==> src/rtl/sequencer.sv <==
// sequencer: multi-cycle control FSM driving datapath strobes for an accumulator CPU.
module sequencer #(
    parameter int OP_W = 3
) (
    input  logic            clock,
    input  logic            n_reset,
    input  logic [OP_W-1:0] op,
    input  logic            z_flag,
    input  logic            mem_ready,
    input  logic            run,
    output logic            ACC_bus,
    output logic            load_ACC,
    output logic            PC_bus,
    output logic            load_PC,
    output logic            INC_PC,
    output logic            load_IR,
    output logic            Addr_bus,
    output logic            load_MAR,
    output logic            MDR_bus,
    output logic            load_MDR,
    output logic            ALU_ACC,
    output logic            ALU_add,
    output logic            ALU_sub,
    output logic            CS,
    output logic            R_NW,
    output logic            halted
);
    typedef enum logic [3:0] {
        IDLE, FETCH_A, FETCH_M, DECODE, ADDR, MEM, WR, EXEC, HALT
    } state_t;
    localparam logic [OP_W-1:0] OP_LOAD  = OP_W'(0);
    localparam logic [OP_W-1:0] OP_STORE = OP_W'(1);
    localparam logic [OP_W-1:0] OP_ADD   = OP_W'(2);
    localparam logic [OP_W-1:0] OP_SUB   = OP_W'(3);
    localparam logic [OP_W-1:0] OP_BNE   = OP_W'(4);
    localparam logic [OP_W-1:0] OP_JMP   = OP_W'(5);
    localparam logic [OP_W-1:0] OP_HALT  = OP_W'(7);
    state_t state, next;
    logic mem_op, is_store, jump, is_halt;
    assign is_store = op == OP_STORE;
    assign mem_op   = op == OP_LOAD || is_store || op == OP_ADD || op == OP_SUB;
    assign jump     = op == OP_JMP || (op == OP_BNE && !z_flag);
    assign is_halt  = op == OP_HALT;
    always_ff @(posedge clock or negedge n_reset)
        if (!n_reset) state <= IDLE;
        else state <= next;
    always_comb begin
        next = IDLE;
        case (state)
            IDLE:    next = FETCH_A;
            FETCH_A: next = FETCH_M;
            FETCH_M: next = mem_ready ? DECODE : FETCH_M;
            DECODE:  next = ADDR;
            ADDR:    next = mem_op ? MEM : is_halt ? HALT : FETCH_A;
            MEM:     next = is_store ? WR : mem_ready ? EXEC : MEM;
            WR:      next = mem_ready ? FETCH_A : WR;
            EXEC:    next = FETCH_A;
            HALT:    next = run ? FETCH_A : HALT;
            default: next = IDLE;
        endcase
    end
    always_comb begin
        {ACC_bus, load_ACC, PC_bus, load_PC, INC_PC, load_IR, Addr_bus, load_MAR,
         MDR_bus, load_MDR, ALU_ACC, ALU_add, ALU_sub, CS, halted} = '0;
        R_NW = 1'b1;
        case (state)
            FETCH_A: begin
                PC_bus   = 1'b1;
                load_MAR = 1'b1;
                INC_PC   = 1'b1;
                load_PC  = 1'b1;
            end
            FETCH_M: begin
                CS       = 1'b1;
                load_MDR = mem_ready;
            end
            DECODE: begin
                MDR_bus = 1'b1;
                load_IR = 1'b1;
            end
            ADDR: begin
                Addr_bus = mem_op || jump;
                load_MAR = mem_op;
                load_PC  = jump;
            end
            // STORE stages the accumulator into MDR; other memory ops read it in
            MEM: begin
                ACC_bus  = is_store;
                load_MDR = is_store || mem_ready;
                CS       = !is_store;
            end
            WR: begin
                CS   = 1'b1;
                R_NW = 1'b0;
            end
            EXEC: begin
                MDR_bus  = 1'b1;
                load_ACC = 1'b1;
                ALU_add  = op == OP_ADD;
                ALU_sub  = op == OP_SUB;
                ALU_ACC  = op == OP_ADD || op == OP_SUB;
            end
            HALT:    halted = 1'b1;
            default: ;
        endcase
    end
endmodule

==> config.mk <==
export PLATFORM = asap7
export DESIGN_NAME = sequencer
export DESIGN_NICKNAME = d
export VERILOG_FILES = /design/src/rtl/sequencer.sv
export SDC_FILE = /design/constraint.sdc
export NUM_CORES = 1
export LEC_CHECK = 0
export ABC_AREA = 1
export BUFFER_PORTS_ARGS = -buffer_cell BUFx2_ASAP7_75t_R
export CAP_MARGIN = 30
export CORE_MARGIN = 2
export CORE_UTILIZATION = 43
export CORNER = BC
export CTS_BUF_LIST = BUFx8_ASAP7_75t_R BUFx16f_ASAP7_75t_R
export DETAILED_ROUTE_END_ITERATION = 7
export PLACE_DENSITY = 0.75
export SLEW_MARGIN = 20
export SYNTH_ARGS = -nofsm -noshare
export SYNTH_HDL_FRONTEND = slang
export SYNTH_SLANG_ARGS = --single-unit
==> constraint.sdc <==
# times in ps, capacitances in fF
create_clock -name clock -period 140 [get_ports clock]
set_input_delay 14 -clock clock [delete_from_list [all_inputs] [get_ports clock]]
set_output_delay 14 -clock clock [all_outputs]
set_load 10 [all_outputs]
==> asap7_excerpts/config.mk <==
# Excerpt of asap7/config.mk
# A value set with ?= is a default, which the design's own settings replace.
export DONT_USE_CELLS          = *x1p*_ASAP7* *xp*_ASAP7*
export DONT_USE_CELLS          += SDF* ICG*
export IO_PLACER_H             ?= M4
export IO_PLACER_V             ?= M5
export MIN_ROUTING_LAYER       ?= M2
export MIN_CLK_ROUTING_LAYER   ?= M4
export MAX_ROUTING_LAYER       ?= M7
==> asap7_excerpts/tech.lef <==
# Excerpt of asap7/lef/asap7_tech_1x_201209.lef
LAYER M1
  TYPE ROUTING ;
  DIRECTION VERTICAL ;
  PITCH 0.036 ;
  WIDTH 0.018 ;
END M1
LAYER M2
  TYPE ROUTING ;
  DIRECTION HORIZONTAL ;
  WIDTH 0.018 ;
  PITCH 0.045 0.036 ;
END M2
LAYER M3
  TYPE ROUTING ;
  DIRECTION VERTICAL ;
  PITCH 0.036 ;
  WIDTH 0.018 ;
END M3
LAYER M4
  TYPE ROUTING ;
  DIRECTION HORIZONTAL ;
  PITCH 0.048 ;
  WIDTH 0.024 ;
END M4
LAYER M5
  TYPE ROUTING ;
  DIRECTION VERTICAL ;
  PITCH 0.048 ;
  WIDTH 0.024 ;
END M5
LAYER M6
  TYPE ROUTING ;
  DIRECTION HORIZONTAL ;
  PITCH 0.064 ;
  WIDTH 0.032 ;
END M6
LAYER M7
  TYPE ROUTING ;
  DIRECTION VERTICAL ;
  PITCH 0.064 ;
  WIDTH 0.032 ;
  TYPE ROUTING ;
  DIRECTION VERTICAL ;
END M7
# Excerpt of asap7/lef/asap7sc7p5t_28_R_1x_220121a.lef
SITE asap7sc7p5t
  CLASS CORE ;
  SIZE 0.054 BY 0.270 ;
END asap7sc7p5t
==> asap7_excerpts/setRC.tcl <==
# Excerpt of asap7/setRC.tcl
# kohm/um and fF/um, for estimates until the routed wires are extracted.
set_layer_rc -layer M2 -resistance 4.62311E-02 -capacitance 1.84542E-01
set_layer_rc -layer M3 -resistance 3.63251E-02 -capacitance 1.53955E-01
set_layer_rc -layer M4 -resistance 2.03083E-02 -capacitance 1.89434E-01
set_layer_rc -layer M5 -resistance 1.93005E-02 -capacitance 1.71593E-01
set_layer_rc -layer M6 -resistance 1.18619E-02 -capacitance 1.76146E-01
set_layer_rc -layer M7 -resistance 1.25311E-02 -capacitance 1.47030E-01
set_wire_rc -signal -resistance 3.23151E-02 -capacitance 1.73323E-01
set_wire_rc -clock -resistance 5.13971E-02 -capacitance 1.44549E-01
==> asap7_excerpts/cells.lib <==
/* An excerpt, not the whole library; the values are those that the flow read. It holds, for a
   selection of cell families, the type with the most instances after synthesis (run 1). It also
   covers part of the worst setup path after synthesis (run 1). Some of that path's arcs have their
   delay table, with only the index points near the path's slews and loads. Where several tables fit
   an arc's edges, the slowest sets its delay; tables that set no delay on this path are left out.
   All files have the units and conditions of the first. Everything else is left out. */
/* asap7/lib/NLDM/asap7sc7p5t_AO_RVT_FF_nldm_211120.lib.gz */
library (asap7sc7p5t_AO_RVT_FF_nldm_211120) {
  delay_model : table_lookup;
  capacitive_load_unit (1,ff);
  leakage_power_unit : "1pW";
  time_unit : "1ps";
  voltage_unit : "1V";
  nom_temperature : 0;
  nom_voltage : 0.77;
  operating_conditions (PVT_0P77V_0C) {
    process : 1;
    temperature : 0;
    voltage : 0.77;
  }
  lu_table_template (delay_template_7x7_x1) {
    variable_1 : input_net_transition;
    variable_2 : total_output_net_capacitance;
  }
  cell (AO21x1_ASAP7_75t_R) {
    area : 0.08748;
    pin (Y) {
      direction : output;
      function : "(A1 * A2) + (B)";
      timing () {
        related_pin : "B";
        timing_sense : positive_unate;
        timing_type : combinational;
        when : "(!A1 * A2)";
        cell_fall (delay_template_7x7_x1) {
          index_1 ("10, 20, 40");
          index_2 ("5.76, 11.52");
          values ( \
            "28.9953, 42.4014", \
            "31.1317, 44.5267", \
            "34.5734, 48.0512" \
          );
        }
      }
    }
    pin (A1) {
      direction : input;
      capacitance : 0.620008;
      rise_capacitance : 0.620008;
      fall_capacitance : 0.611597;
    }
    pin (A2) {
      direction : input;
      capacitance : 0.634173;
      rise_capacitance : 0.634173;
      fall_capacitance : 0.634001;
    }
    pin (B) {
      direction : input;
      capacitance : 0.634463;
      rise_capacitance : 0.626818;
      fall_capacitance : 0.634463;
    }
  }
}
/* asap7/lib/NLDM/asap7sc7p5t_INVBUF_RVT_FF_nldm_220122.lib.gz */
library (asap7sc7p5t_INVBUF_RVT_FF_nldm_211120) {
  lu_table_template (delay_template_7x7_x1) {
    variable_1 : input_net_transition;
    variable_2 : total_output_net_capacitance;
  }
  cell (INVx1_ASAP7_75t_R) {
    area : 0.04374;
    leakage_power () {
      value : 32.6162;
    }
    pin (Y) {
      direction : output;
      function : "!A";
      timing () {
        related_pin : "A";
        timing_sense : negative_unate;
        timing_type : combinational;
        cell_rise (delay_template_7x7_x1) {
          index_1 ("10, 20, 40");
          index_2 ("0.72, 1.44");
          values ( \
            "6.61307, 8.77241", \
            "8.68634, 11.5546", \
            "11.5826, 15.3862" \
          );
        }
      }
    }
    pin (A) {
      direction : input;
      capacitance : 0.683716;
      rise_capacitance : 0.683678;
      fall_capacitance : 0.683716;
    }
  }
}
/* asap7/lib/NLDM/asap7sc7p5t_SIMPLE_RVT_FF_nldm_211120.lib.gz */
library (asap7sc7p5t_SIMPLE_RVT_FF_nldm_250407) {
  lu_table_template (delay_template_7x7) {
    variable_1 : input_net_transition;
    variable_2 : total_output_net_capacitance;
  }
  cell (AND2x2_ASAP7_75t_R) {
    area : 0.08748;
    cell_leakage_power : 91.3895;
    leakage_power () {
      value : 91.3895;
    }
    pin (Y) {
      direction : output;
      function : "(A * B)";
      timing () {
        related_pin : "A";
        timing_sense : positive_unate;
        timing_type : combinational;
        cell_fall (delay_template_7x7) {
          index_1 ("20, 40");
          index_2 ("11.52, 23.04, 46.08");
          values ( \
            "32.9184, 46.4411, 73.2667", \
            "38.4146, 51.9648, 78.7589" \
          );
        }
      }
    }
    pin (A) {
      direction : input;
      capacitance : 0.565527;
      rise_capacitance : 0.565527;
      fall_capacitance : 0.554236;
    }
    pin (B) {
      direction : input;
      capacitance : 0.577011;
      rise_capacitance : 0.576139;
      fall_capacitance : 0.577011;
    }
  }
  cell (NAND2x1_ASAP7_75t_R) {
    area : 0.08748;
    cell_leakage_power : 73.0228;
    leakage_power () {
      value : 73.0228;
    }
    pin (Y) {
      direction : output;
      function : "(!A) + (!B)";
    }
    pin (A) {
      direction : input;
      capacitance : 1.07898;
      rise_capacitance : 1.07898;
      fall_capacitance : 1.04531;
    }
    pin (B) {
      direction : input;
      capacitance : 1.08055;
      rise_capacitance : 1.07894;
      fall_capacitance : 1.08055;
    }
  }
  cell (NOR2x1_ASAP7_75t_R) {
    area : 0.08748;
    cell_leakage_power : 45.8729;
    leakage_power () {
      value : 45.8729;
    }
    pin (Y) {
      direction : output;
      function : "(!A * !B)";
      timing () {
        related_pin : "B";
        timing_sense : negative_unate;
        timing_type : combinational;
        cell_fall (delay_template_7x7) {
          index_1 ("10, 20");
          index_2 ("2.88, 5.76");
          values ( \
            "12.5792, 19.3799", \
            "15.6103, 22.5113" \
          );
        }
      }
    }
    pin (A) {
      direction : input;
      capacitance : 1.08944;
      rise_capacitance : 1.05275;
      fall_capacitance : 1.08944;
    }
    pin (B) {
      direction : input;
      capacitance : 1.10419;
      rise_capacitance : 1.10419;
      fall_capacitance : 1.10223;
    }
  }
}
/* asap7/lib/NLDM/asap7sc7p5t_SEQ_RVT_FF_nldm_220123.lib */
library (asap7sc7p5t_SEQ_RVT_FF_nldm_220123) {
  lu_table_template (delay_template_7x7) {
    variable_1 : input_net_transition;
    variable_2 : total_output_net_capacitance;
  }
  cell (DFFASRHQNx1_ASAP7_75t_R) {
    area : 0.37908;
    leakage_power () {
      value : 190.671;
    }
    pin (QN) {
      direction : output;
      function : "IQN";
      timing () {
        related_pin : "CLK";
        timing_sense : non_unate;
        timing_type : rising_edge;
        cell_fall (delay_template_7x7) {
          index_1 ("5, 10");
          index_2 ("2.88, 5.76");
          values ( \
            "46.7566, 56.3899", \
            "48.2945, 57.9249" \
          );
        }
      }
    }
    pin (CLK) {
      direction : input;
      capacitance : 0.503152;
      rise_capacitance : 0.503152;
      fall_capacitance : 0.502958;
    }
    pin (D) {
      direction : input;
      capacitance : 0.623429;
      rise_capacitance : 0.623429;
      fall_capacitance : 0.620511;
    }
    pin (RESETN) {
      direction : input;
      capacitance : 0.802909;
      rise_capacitance : 0.802909;
      fall_capacitance : 0.800303;
    }
    pin (SETN) {
      direction : input;
      capacitance : 1.16446;
      rise_capacitance : 1.16211;
      fall_capacitance : 1.16446;
    }
    ff (IQN,IQNN) {
      clear : "!SETN";
      clocked_on : "CLK";
      next_state : "!D";
      preset : "!RESETN";
    }
  }
}
* The excerpt's cells in the synthesized netlist (run 1) *
cells by type
  library cell      count  area (µm²)
  NAND2x1           11     0.962
  INVx1             11     0.481
  NOR2x1            8      0.700
  AND2x2            5      0.437
  DFFASRHQNx1       4      1.516
  AO21x1            4      0.350
  other types (16)  24     2.931
  all cells         67     7.377

* Cell delays on the worst setup path before layout (run 1) *
No wires, ideal clock.

start of the path
  path type = register to output
  launch clock arrival = 0.0 ps

arcs
  library cell  timing arc  transitions  input transition (ps)  load capacitance (fF)  arc delay (ps)
  DFFASRHQNx1   CLK->QN     rise->fall   0.0                    4.93                   52.1
  INVx1         A->Y        fall->rise   36.5                   1.10                   13.0
  NOR2x1        B->Y        rise->fall   15.7                   3.82                   16.5
  AND2x2        A->Y        fall->fall   28.0                   11.85                  35.5
  AO21x1        B->Y        fall->fall   32.4                   10.00                  43.2

at the end point
  arrival time = 160.3 ps
  data required time = 126.0 ps
  slack = -34.3 ps

==> flow_metrics.env, run 1 <==
export IMPL_die_h_um=8.142
export IMPL_numClockSinks=4
export IMPL_synth_area_leaders="DFFASRHQNx1 (21%), NAND2x1 (13%), NOR2x1 (9.5%), NAND3x1 (8.7%), INVx1 (6.5%)"
export IMPL_synthArstFlopShare_pct=100.0
export IMPL_netlist_area_sq_um=7.377
export IMPL_yosys_area_top_type_share_pct=20.55
export IMPL_rows=14
export IMPL_place_gp_congestion=0.5339
export IMPL_die_x_um=8.142
export IMPL_stop_stage="clock tree synthesis"
export IMPL_clock_path_buffers=2
export IMPL_postCtsHoldBufs=3
export IMPL_synthTopCellsByCount="INVx1 (11), NAND2x1 (11), NOR2x1 (8), AND2x2 (5)"
export IMPL_synth_ff_type="DFFASRHQNx1"
export IMPL_cts_buffers=3
export IMPL_yosysTopAreaCell="DFFASRHQNx1"
export IMPL_postCtsSetupBuffers=16
export IMPL_dpl_cell_area_sq_um=11.87
export IMPL_io_buffers=23
export IMPL_dp_hpwl_um=190.4
export IMPL_ctsResizeCount=65
export IMPL_ys_seq_area_share_pct=20.55
export IMPL_cts_htree_levels=1
export IMPL_ys_ff_latch=4
export IMPL_tool_error="[ERROR DPL-0038] Utilization greater than 100%, impossible to legalize"
export IMPL_ioPinCount=24
export IMPL_status="did not finish"
export IMPL_start_util_pct=48.19
export IMPL_netlist_instances=67
export IMPL_root_buffer="BUFx8"
export IMPL_syn_area_per_cell_sq_um=0.1101
export IMPL_synthDistinctLibCells=22
export IMPL_yosys_warnings=1
==> through the flow <==
step | std cells | worst slack (ps) | TNS [ps]
after floorplan | 70 | -20.95 | -138.9
after global placement | 138 | -26.45 | -290.9
after detailed placement | 138 | -29.96 | -337.0
==> cell families after synthesis <==
logic type | synth area share (%)
and+or+nand+nor | 49.80
AOI/OAI and AO/OA | 17.59
buffers and inverters | 11.46
other | 0.5929
DFF | 20.55
==> run 2: changes to the inputs <==
Settings changed: CORE_AREA set to 2 2 10.1 10.3, CORE_MARGIN 2 to not set, CORE_UTILIZATION 43 to not set, CTS_BUF_LIST BUFx8_ASAP7_75t_R BUFx16f_ASAP7_75t_R to not set, DIE_AREA set to 0 0 12.1 12.3, PLACE_DENSITY 0.75 to not set, PLACE_DENSITY_LB_ADDON set to 0.15.
Clock period 140 ps to 180 ps, I/O delays scaled along.
==> flow_metrics.env, run 2 <==
export IMPL_status="finished, violations left"
export IMPL_violations="negative setup slack"
export IMPL_grt_start_max_net_pins=6
export IMPL_power_density_nw_per_um2=43500
export IMPL_drt_first_iter_violations=10
export IMPL_final_nets=124
export IMPL_grt_pass1_wl_um=371
export IMPL_ys_ff_latch=4
export IMPL_p_total_uw=601.9
export IMPL_maxSlewHeadroom_pct=88.32
export IMPL_yosys_warnings=1
export IMPL_io_buffers=23
export IMPL_core_sq_um=65.17
export IMPL_slew_violations=0
export IMPL_max_vdd_ir_drop_uv=4526
export IMPL_crit_buf_inv=3
export IMPL_cp_top_family="flip-flops"
export IMPL_synthArstFlopShare_pct=100.0
export IMPL_die_x_um=12.10
export IMPL_root_buffer="BUFx2"
export IMPL_critPathLaunchType="flop"
export IMPL_final_common_cell="BUFx2"
export IMPL_worstPathCellList="BUFx6f -> INVx4 -> NOR2x2 -> NAND2x2 -> AOI21x1 -> AO21x1 -> BUFx6f"
export IMPL_hold_viol_final=0
export IMPL_synth_area_leaders="DFFASRHQNx1 (21%), NAND2x1 (13%), NOR2x1 (9.5%), NAND3x1 (8.7%), INVx1 (6.5%)"
export IMPL_grt_ovfl_total=0
export IMPL_final_cell_mix="BUFx2 (17), BUFx3 (15), BUFx6f (12), INVx1 (9), NAND2x1 (9)"
export IMPL_critPathSlowestCell="DFFASRHQNx1"
export IMPL_fin_hold_ws_ps=1.423
export IMPL_period_minus_slack_ps=188.3
export IMPL_dp_hpwl_um=206.5
export IMPL_yosysTopAreaCell="DFFASRHQNx1"
export IMPL_yosys_area_top_type_share_pct=20.55
export IMPL_avgRoutedWirePerCell_um=1.374
export IMPL_rows=30
export IMPL_largest_reg_flops=4
export IMPL_drc_errors=0
export IMPL_viasPerCell=4.063
export IMPL_finalCritPeriodShare_pct=104.6
export IMPL_netlist_area_sq_um=7.377
export IMPL_routed_wl_um=239
export IMPL_fill_cells=311
export IMPL_hold_class="input pin to flop"
export IMPL_cap_violations=0
export IMPL_crit_top_cell="BUFx6f"
export IMPL_min_from="run"
export IMPL_critPathKind="flop to primary output"
export IMPL_cts_buffers=3
export IMPL_cts_htree_levels=1
export IMPL_syn_area_per_cell_sq_um=0.1101
export IMPL_die_h_um=12.30
export IMPL_setup_viol=8
export IMPL_place_gp_congestion=0.4919
export IMPL_critPathRequiredTime_ps=162
export IMPL_critPathCaptureType="primary output"
export IMPL_leakagePower_uw=0.009823
export IMPL_dieArea_sq_um=148.8
export IMPL_ioPinCount=24
export IMPL_r2r_slack_ps=16
export IMPL_ff_latch_area_sq_um=1.516
export IMPL_max_stage_delay_ps=44
export IMPL_clock_path_buffers=2
export IMPL_clock_latency_ps=25
export IMPL_antenna_left=0
export IMPL_drt_pass1_iterations=2
export IMPL_timing_rr_start="state[2]"
export IMPL_start_util_pct=11.32
export IMPL_worst_slack_ps=-8.322
export IMPL_reg_top3="state x4"
export IMPL_synthTopCellsByCount="INVx1 (11), NAND2x1 (11), NOR2x1 (8), AND2x2 (5)"
export IMPL_area_growth_pct=87.56
export IMPL_synthDistinctLibCells=22
export IMPL_crit_start="state[3]"
export IMPL_antennaDiodeCount=0
export IMPL_multi_input_area_sq_um=5.205
export IMPL_crit_fanout=5
export IMPL_grt_pass1_vias=721
export IMPL_top_register="state"
export IMPL_netlist_instances=67
export IMPL_grt_setup_unrepaired="true"
export IMPL_numClockSinks=4
export IMPL_clk_pin_slew_ps=7
export IMPL_synth_ff_type="DFFASRHQNx1"
export IMPL_worstPathArrival_ps=170
export IMPL_drive_gt1_share_pct=58.77
export IMPL_ys_seq_area_share_pct=20.55
export IMPL_final_core_util_pct=21.23
export IMPL_worst_pin_slew_ps=37.38
export IMPL_cts_tree="built"
export IMPL_skew_ps=0.9669
export IMPL_fmax_ghz=5.310
export IMPL_vias=707
export IMPL_grt_usage_pct=2.015
==> run 2: layout make-up <==
class / count / share of cell area, %
clock buffer: 3 / 1.581
tie: 4 / 1.264
sequential: 4 / 10.96
multi-input combinational: 47 / 37.62
tap: 60 / 12.64
timing repair buffer: 43 / 31.19
inverter: 13 / 4.742
==> run 2: report_power, final <==
| group | total [uW] | switching, uW | internal, uW | leakage, uW |
|---|---|---|---|---|
| combinational | 504 | 307 | 197 | 0.00925 |
| clock | 35.1 | 13.2 | 21.9 | 0.000130 |
| sequential | 62.9 | 14.7 | 48.2 | 0.000441 |
==> run 2: worst paths after layout <==
check | cells after the start | endpoint
max reg2reg | 8 | state[0]
min in group asynchronous | 3 | state[2]
min | 2 | state[3]
max | 7 | CS
min reg2reg | 3 | state[1]
max in group asynchronous | 4 | state[3]
==> run 2: cell families (layout without fill, tap and decap cells) <==
| family | count (synthesis) | after routing | share of synthesized area, % |
|---|---|---|---|
| and+or+nand+nor | 35 | 35 | 49.80 |
| buffers and inverters | 15 | 59 | 11.46 |
| AOI/OAI and AO/OA | 12 | 12 | 17.59 |
| DFF | 4 | 4 | 20.55 |
| other | 1 | 4 | 0.5929 |
==> run 2: what timing repair did <==
action	in CTS	in global routing
cloned	0	0
setup buffers	5	4
hold buffers	3	0
pin swaps	4	3
endpoints found under the setup margin	15	14
endpoints found under the hold margin	4	0
resized for setup	25	15
==> run 2: metal layers <==
metal | global-route usage [%] | routed length (um)
M7 | 0 | 0
M5 | 1.323 | 12
M2 | 4.042 | 98
M4 | 1.745 | 36
M3 | 3.007 | 91
M6 | 0 | 0
==> run 2: through the flow <==
stage | TNS, ps | cell area (sq um) | setup slack [ps] | std cells
after global placement | 0 | 11.47 | 7.430 | 159
after detailed placement | 0 | 11.47 | 6.522 | 159
after floorplan | 0 | 7.509 | 1.749 | 70
final | -41.12 | 13.84 | -8.322 | 174
after CTS | -57.63 | 13.01 | -10.43 | 170
after global routing | -106.2 | 13.84 | -14.96 | 174
Power figures use the tool's default switching activity.
==> run 3: changes to the inputs <==
Settings changed: ABC_AREA 1 to not set.
==> flow_metrics.env, run 3 <==
export IMPL_cts_htree_levels=1
export IMPL_drt_pass1_iterations=2
export IMPL_max_vdd_ir_drop_uv=4779
export IMPL_r2r_slack_ps=32
export IMPL_timing_rr_start="state[2]"
export IMPL_power_density_nw_per_um2=53190
export IMPL_setup_tns_ps=-10.14
export IMPL_worst_slack_ps=-3.733
export IMPL_synthDistinctLibCells=20
export IMPL_crit_buf_inv=3
export IMPL_cts_tree="built"
export IMPL_final_nets=110
export IMPL_antenna_left=0
export IMPL_crit_fanout=4
export IMPL_dp_slack_ps=7.123
export IMPL_io_buffers=23
export IMPL_root_buffer="BUFx2"
export IMPL_grt_pass1_wl_um=371
export IMPL_hold_class="input pin to async pin"
export IMPL_core_sq_um=65.17
export IMPL_max_stage_delay_ps=51
export IMPL_clk_pin_slew_ps=8
export IMPL_ys_ff_latch=4
export IMPL_critPathCaptureType="primary output"
export IMPL_crit_reg2reg_capture="state[0]"
export IMPL_synth_most_common_cell="AND3x1"
export IMPL_cap_violations=0
export IMPL_synthArstFlopShare_pct=100.0
export IMPL_grt_ovfl_total=0
export IMPL_instances_no_fill=160
export IMPL_synth_area_leaders="DFFASRHQNx1 (22%), AND3x1 (12%), AND2x2 (9.1%), AO32x1 (8.6%), AO21x1 (7.8%)"
export IMPL_maxSlewHeadroom_pct=88.86
export IMPL_fill_cells=304
export IMPL_clock_path_buffers=2
export IMPL_drc_errors=0
export IMPL_synth_ff_type="DFFASRHQNx1"
export IMPL_grt_pass1_vias=699
export IMPL_syn_area_per_cell_sq_um=0.1127
export IMPL_largest_reg_flops=4
export IMPL_dpl_cell_area_sq_um=10.51
export IMPL_postLayoutCellArea_sq_um=12.87
export IMPL_place_gp_congestion=0.5074
export IMPL_start_util_pct=10.38
export IMPL_netlist_area_sq_um=6.765
export IMPL_worst_pin_slew_ps=35.64
export IMPL_leakagePower_uw=0.008833
export IMPL_drt_first_iter_violations=10
export IMPL_netlist_instances=60
export IMPL_numClockSinks=4
export IMPL_period_minus_slack_ps=183.7
export IMPL_top_register="state"
export IMPL_final_core_util_pct=19.75
export IMPL_slew_violations=0
export IMPL_die_x_um=12.10
export IMPL_yosysTopAreaCell="DFFASRHQNx1"
export IMPL_antennaDiodeCount=0
export IMPL_crit_top_cell="BUFx6f"
export IMPL_dp_hpwl_um=213.8
export IMPL_status="finished, violations left"
export IMPL_final_common_cell="BUFx2"
export IMPL_violations="negative setup slack"
export IMPL_final_cell_mix="BUFx2 (16), BUFx3 (12), BUFx6f (10), AND3x1 (7), INVx1 (6)"
export IMPL_area_growth_pct=90.30
export IMPL_setup_viol=4
export IMPL_ioPinCount=24
export IMPL_worstPathArrival_ps=166
export IMPL_path_depth=5
export IMPL_placedCellCount=149
export IMPL_die_h_um=12.30
export IMPL_grt_setup_unrepaired="true"
export IMPL_clock_latency_ps=25
export IMPL_ys_seq_area_share_pct=22.41
export IMPL_skew_ps=0.9920
export IMPL_synthTopCellsByCount="AND3x1 (9), INVx1 (8), AND2x2 (7), AO21x1 (6), AO32x1 (5)"
export IMPL_crit_start="state[2]"
export IMPL_grt_start_max_net_pins=8
export IMPL_hold_viol_final=0
export IMPL_rows=30
export IMPL_cp_endpoint="load_PC"
export IMPL_critPathSlowestCell="DFFASRHQNx1"
export IMPL_drive_gt1_share_pct=65.00
export IMPL_critPathKind="flop to primary output"
export IMPL_cp_top_family="flip-flops"
export IMPL_dieArea_sq_um=148.8
export IMPL_avgRoutedWirePerCell_um=1.556
export IMPL_viasPerCell=4.238
export IMPL_fmax_ghz=5.443
export IMPL_critPathRequiredTime_ps=162
export IMPL_vias=678
export IMPL_routed_wl_um=249
export IMPL_yosys_area_top_type_share_pct=22.41
export IMPL_grt_usage_pct=2.034
export IMPL_r2r_cells=4
export IMPL_reg_top3="state x4"
export IMPL_cts_buffers=3
export IMPL_worstPathCellList="BUFx6f -> BUFx6f -> AND2x4 -> AO32x1 -> BUFx6f"
export IMPL_critPathLaunchType="flop"
export IMPL_finalCritPeriodShare_pct=102.1
export IMPL_yosys_warnings=1
run 3: worst min-delay path by stage:
stage	start	end	slack (ps)	cells past startpoint
3_3_place_gp	n_reset	state[2]	17	1
6_report	n_reset	state[3]	10	3
4_1_cts	n_reset	state[2]	10	3
2_1_floorplan	n_reset	state[0]	1	0
5_1_grt	n_reset	state[2]	10	3
3_5_place_dp	n_reset	state[2]	17	1
run 3: routing by layer:
layer | track usage (%) | wire length (um) | vias to the layer above
M7 | 0 | 0 | -
M4 | 1.586 | 30 | 11
M1 | - | - | 285
M5 | 0.9369 | 12 | 0
M2 | 3.811 | 97 | 344
M6 | 0 | 0 | 0
M3 | 3.702 | 108 | 38
run 3: cells by family (layout without fill, tap and decap cells):
group,count (synthesis),count (layout),synth area share (%)
other,1,4,0.6466
AND/OR/NAND/NOR,28,28,42.67
buffers and inverters,12,49,11.42
flip-flops,4,4,22.41
AO/OA/AOI/OAI,15,15,22.84
run 3: power by group:
part | switching [uW] | leakage [uW] | total, uW | internal, uW
Sequential | 18.4 | 0.000449 | 69.6 | 51.3
Combinational | 310 | 0.00825 | 579 | 270
Clock | 13.7 | 0.000130 | 35.6 | 21.9
Total | 342 | 0.00883 | 685 | 343
run 3: per-stage QoR:
step | total power [uW] | hold WS [ps]
finish | 684.7 | 9.900
global route | 707.1 | 9.816
CTS | 656.1 | 9.965
detailed placement | 533.5 | 16.53
global placement | 533.0 | 16.95
floorplan | 441.2 | 1.097
run 3: what timing repair did:
action | in CTS | in global routing
hold buffers | 2 | 0
pin swaps | 4 | 0
hold endpoints to repair | 4 | 0
setup buffers | 5 | 1
resized for setup | 33 | 11
setup endpoints to repair | 13 | 13
run 3: cell type report:
cell class / instances / area, sq um / share of cell area [%]
well taps: 60 / 1.750 / 13.59
flip-flops and latches: 4 / 1.516 / 11.78
tie cells: 4 / 0.1750 / 1.359
inverters: 9 / 0.4666 / 3.624
multi-input cells: 43 / 4.768 / 37.03
clock buffers: 3 / 0.2187 / 1.699
repair buffers: 37 / 3.980 / 30.92
run 3: worst reg2reg max path, delay by kind of cell (launching register included):
family / cells / stage delay [ps]
flops: 1 / 51
simple gates: 2 / 43
compound gates: 1 / 20
buf+inv: 1 / 20
==> run 4: changes to the inputs <==
==> constraint.sdc (replaced) <==
# times in ps, capacitances in fF
create_clock -name clock -period 180 [get_ports clock]
set_input_delay 0 -clock clock [delete_from_list [all_inputs] [get_ports clock]]
set_output_delay 0 -clock clock [all_outputs]
set_load 10 [all_outputs]
==> flow_metrics.env, run 4 (synthesis results as in run 3) <==
export IMPL_period_minus_slack_ps=174.1
export IMPL_die_h_um=12.30
export IMPL_drt_pass1_iterations=2
export IMPL_clk_pin_slew_ps=7
export IMPL_worstPathArrival_ps=174
export IMPL_worstPathCellList="NOR2x2 -> AND3x4 -> AND3x4 -> AND2x4 -> BUFx3"
export IMPL_critPathSlowestCell="DFFASRHQNx1"
export IMPL_final_cell_mix="BUFx2 (25), BUFx3 (10), AND3x1 (9), AND2x2 (7)"
export IMPL_numClockSinks=4
export IMPL_critPathCaptureType="primary output"
export IMPL_finalCritPeriodShare_pct=96.74
export IMPL_root_buffer="BUFx2"
export IMPL_dpl_cell_area_sq_um=10.31
export IMPL_ff_latch_area_sq_um=1.516
export IMPL_top_register="state"
export IMPL_wl_m4_um=30
export IMPL_cts_tree="built"
export IMPL_start_util_pct=10.38
export IMPL_fill_cells=289
export IMPL_crit_fanout=4
export IMPL_final_core_util_pct=16.89
export IMPL_clock_latency_ps=25
export IMPL_cp_top_family="simple AND/OR/NAND/NOR gates"
export IMPL_drt_first_iter_violations=40
export IMPL_dieArea_sq_um=148.8
export IMPL_placedCellCount=147
export IMPL_grt_setup_unrepaired="false"
export IMPL_core_sq_um=65.17
export IMPL_area_growth_pct=62.72
export IMPL_cts_buffers=3
export IMPL_setup_tns_ps=0
export IMPL_ioPinCount=24
export IMPL_antenna_left=0
export IMPL_die_x_um=12.10
export IMPL_fin_hold_ws_ps=3.379
export IMPL_slew_violations=0
export IMPL_avgRoutedWirePerCell_um=1.516
export IMPL_fmax_ghz=5.743
export IMPL_clock_path_buffers=2
export IMPL_viasPerCell=4.555
export IMPL_wl_m3_um=93
export IMPL_grt_pass1_vias=653
export IMPL_hold_class="input pin to async pin"
export IMPL_critPathRequiredTime_ps=180
export IMPL_grt_usage_pct=1.928
export IMPL_setup_viol=0
export IMPL_crit_buf_inv=1
export IMPL_grt_start_max_net_pins=10
export IMPL_critPathLaunchType="flop"
export IMPL_final_nets=105
export IMPL_skew_ps=0.8810
export IMPL_maxSlewHeadroom_pct=86.00
export IMPL_dp_hpwl_um=204.5
export IMPL_final_common_cell="BUFx2"
export IMPL_grt_pass1_wl_um=356
export IMPL_rows=30
export IMPL_drive_gt1_share_pct=57.89
export IMPL_leakagePower_uw=0.006267
export IMPL_instances_no_fill=155
export IMPL_postLayoutCellArea_sq_um=11.01
export IMPL_status="finished, final reports clean"
export IMPL_reg_top3="state x4"
export IMPL_drc_errors=0
export IMPL_cts_htree_levels=1
export IMPL_multi_input_area_sq_um=4.432
export IMPL_wl_m2_um=99
export IMPL_hold_viol_final=0
export IMPL_power_density_nw_per_um2=50840
export IMPL_vias=706
export IMPL_io_buffers=23
export IMPL_crit_top_cell="AND3x4"
export IMPL_cap_violations=0
export IMPL_largest_reg_flops=4
export IMPL_grt_ovfl_total=0
export IMPL_routed_wl_um=235
export IMPL_max_vdd_ir_drop_uv=4112
export IMPL_worst_pin_slew_ps=44.79
export IMPL_antennaDiodeCount=0
export IMPL_max_stage_delay_ps=56
export IMPL_critPathKind="flop to primary output"
export IMPL_place_gp_congestion=0.5056
run 4: layout make-up:
| type | count | area share (%) |
|---|---|---|
| Timing Repair Buffer | 32 | 22.52 |
| Inverter | 9 | 3.974 |
| Multi-Input combinational cell | 43 | 40.26 |
| Tie cell | 4 | 1.589 |
| Clock buffer | 3 | 1.987 |
| Sequential cell | 4 | 13.77 |
| Tap cell | 60 | 15.89 |
run 4: metrics by stage:
stage / setup WS [ps] / total power (uW)
CTS: 1.399 / 555.9
global placement: 22.27 / 514.9
floorplan: 10.29 / 438.5
global route: 0.09288 / 579.2
detailed placement: 21.42 / 511.1
finish: 5.867 / 559.6
run 4: final timing paths:
path | startpoint | endpoint | slack (ps) | depth (start not counted)
setup reg to reg | state[0] | state[2] | 30 | 5
setup / recovery | state[2] | ALU_add | 6 | 5
hold / removal | n_reset | state[1] | 3 | 4
min in group clock | run | state[3] | 4 | 4
max in group asynchronous | n_reset | state[0] | 166 | 4
hold reg to reg | state[3] | state[2] | 65 | 2
run 4: per-layer routing:
layer	vias to the layer above	GRT usage (%)	share of wire (%)
M1	275	-	-
M2	365	4.114	42
M3	54	3.027	40
M4	12	1.243	13
M5	0	1.212	5.5
M6	0	0	0
M7	-	0	0
run 4: report_power, final:
part / switching (uW) / internal [uW] / total, uW
combinational: 279 / 173 / 451
sequential: 21.5 / 51.3 / 72.8
clock: 13.5 / 21.9 / 35.4
total: 314 / 246 / 560
run 4: worst reg2reg max path, stage by stage (launching register included):
cell         delay, ps
DFFASRHQNx1         50
BUFx3               26
INVx2               13
OA21x2              18
OR3x1               12
AND3x1              18
run 4: what timing repair did:
action / CTS / global route
hold endpoints to repair: 5 / 0
pin swaps: 0 / 0
endpoints found under the setup margin: 2 / 6
setup buffers: 1 / 0
hold buffers: 4 / 0
resized for setup: 1 / 6
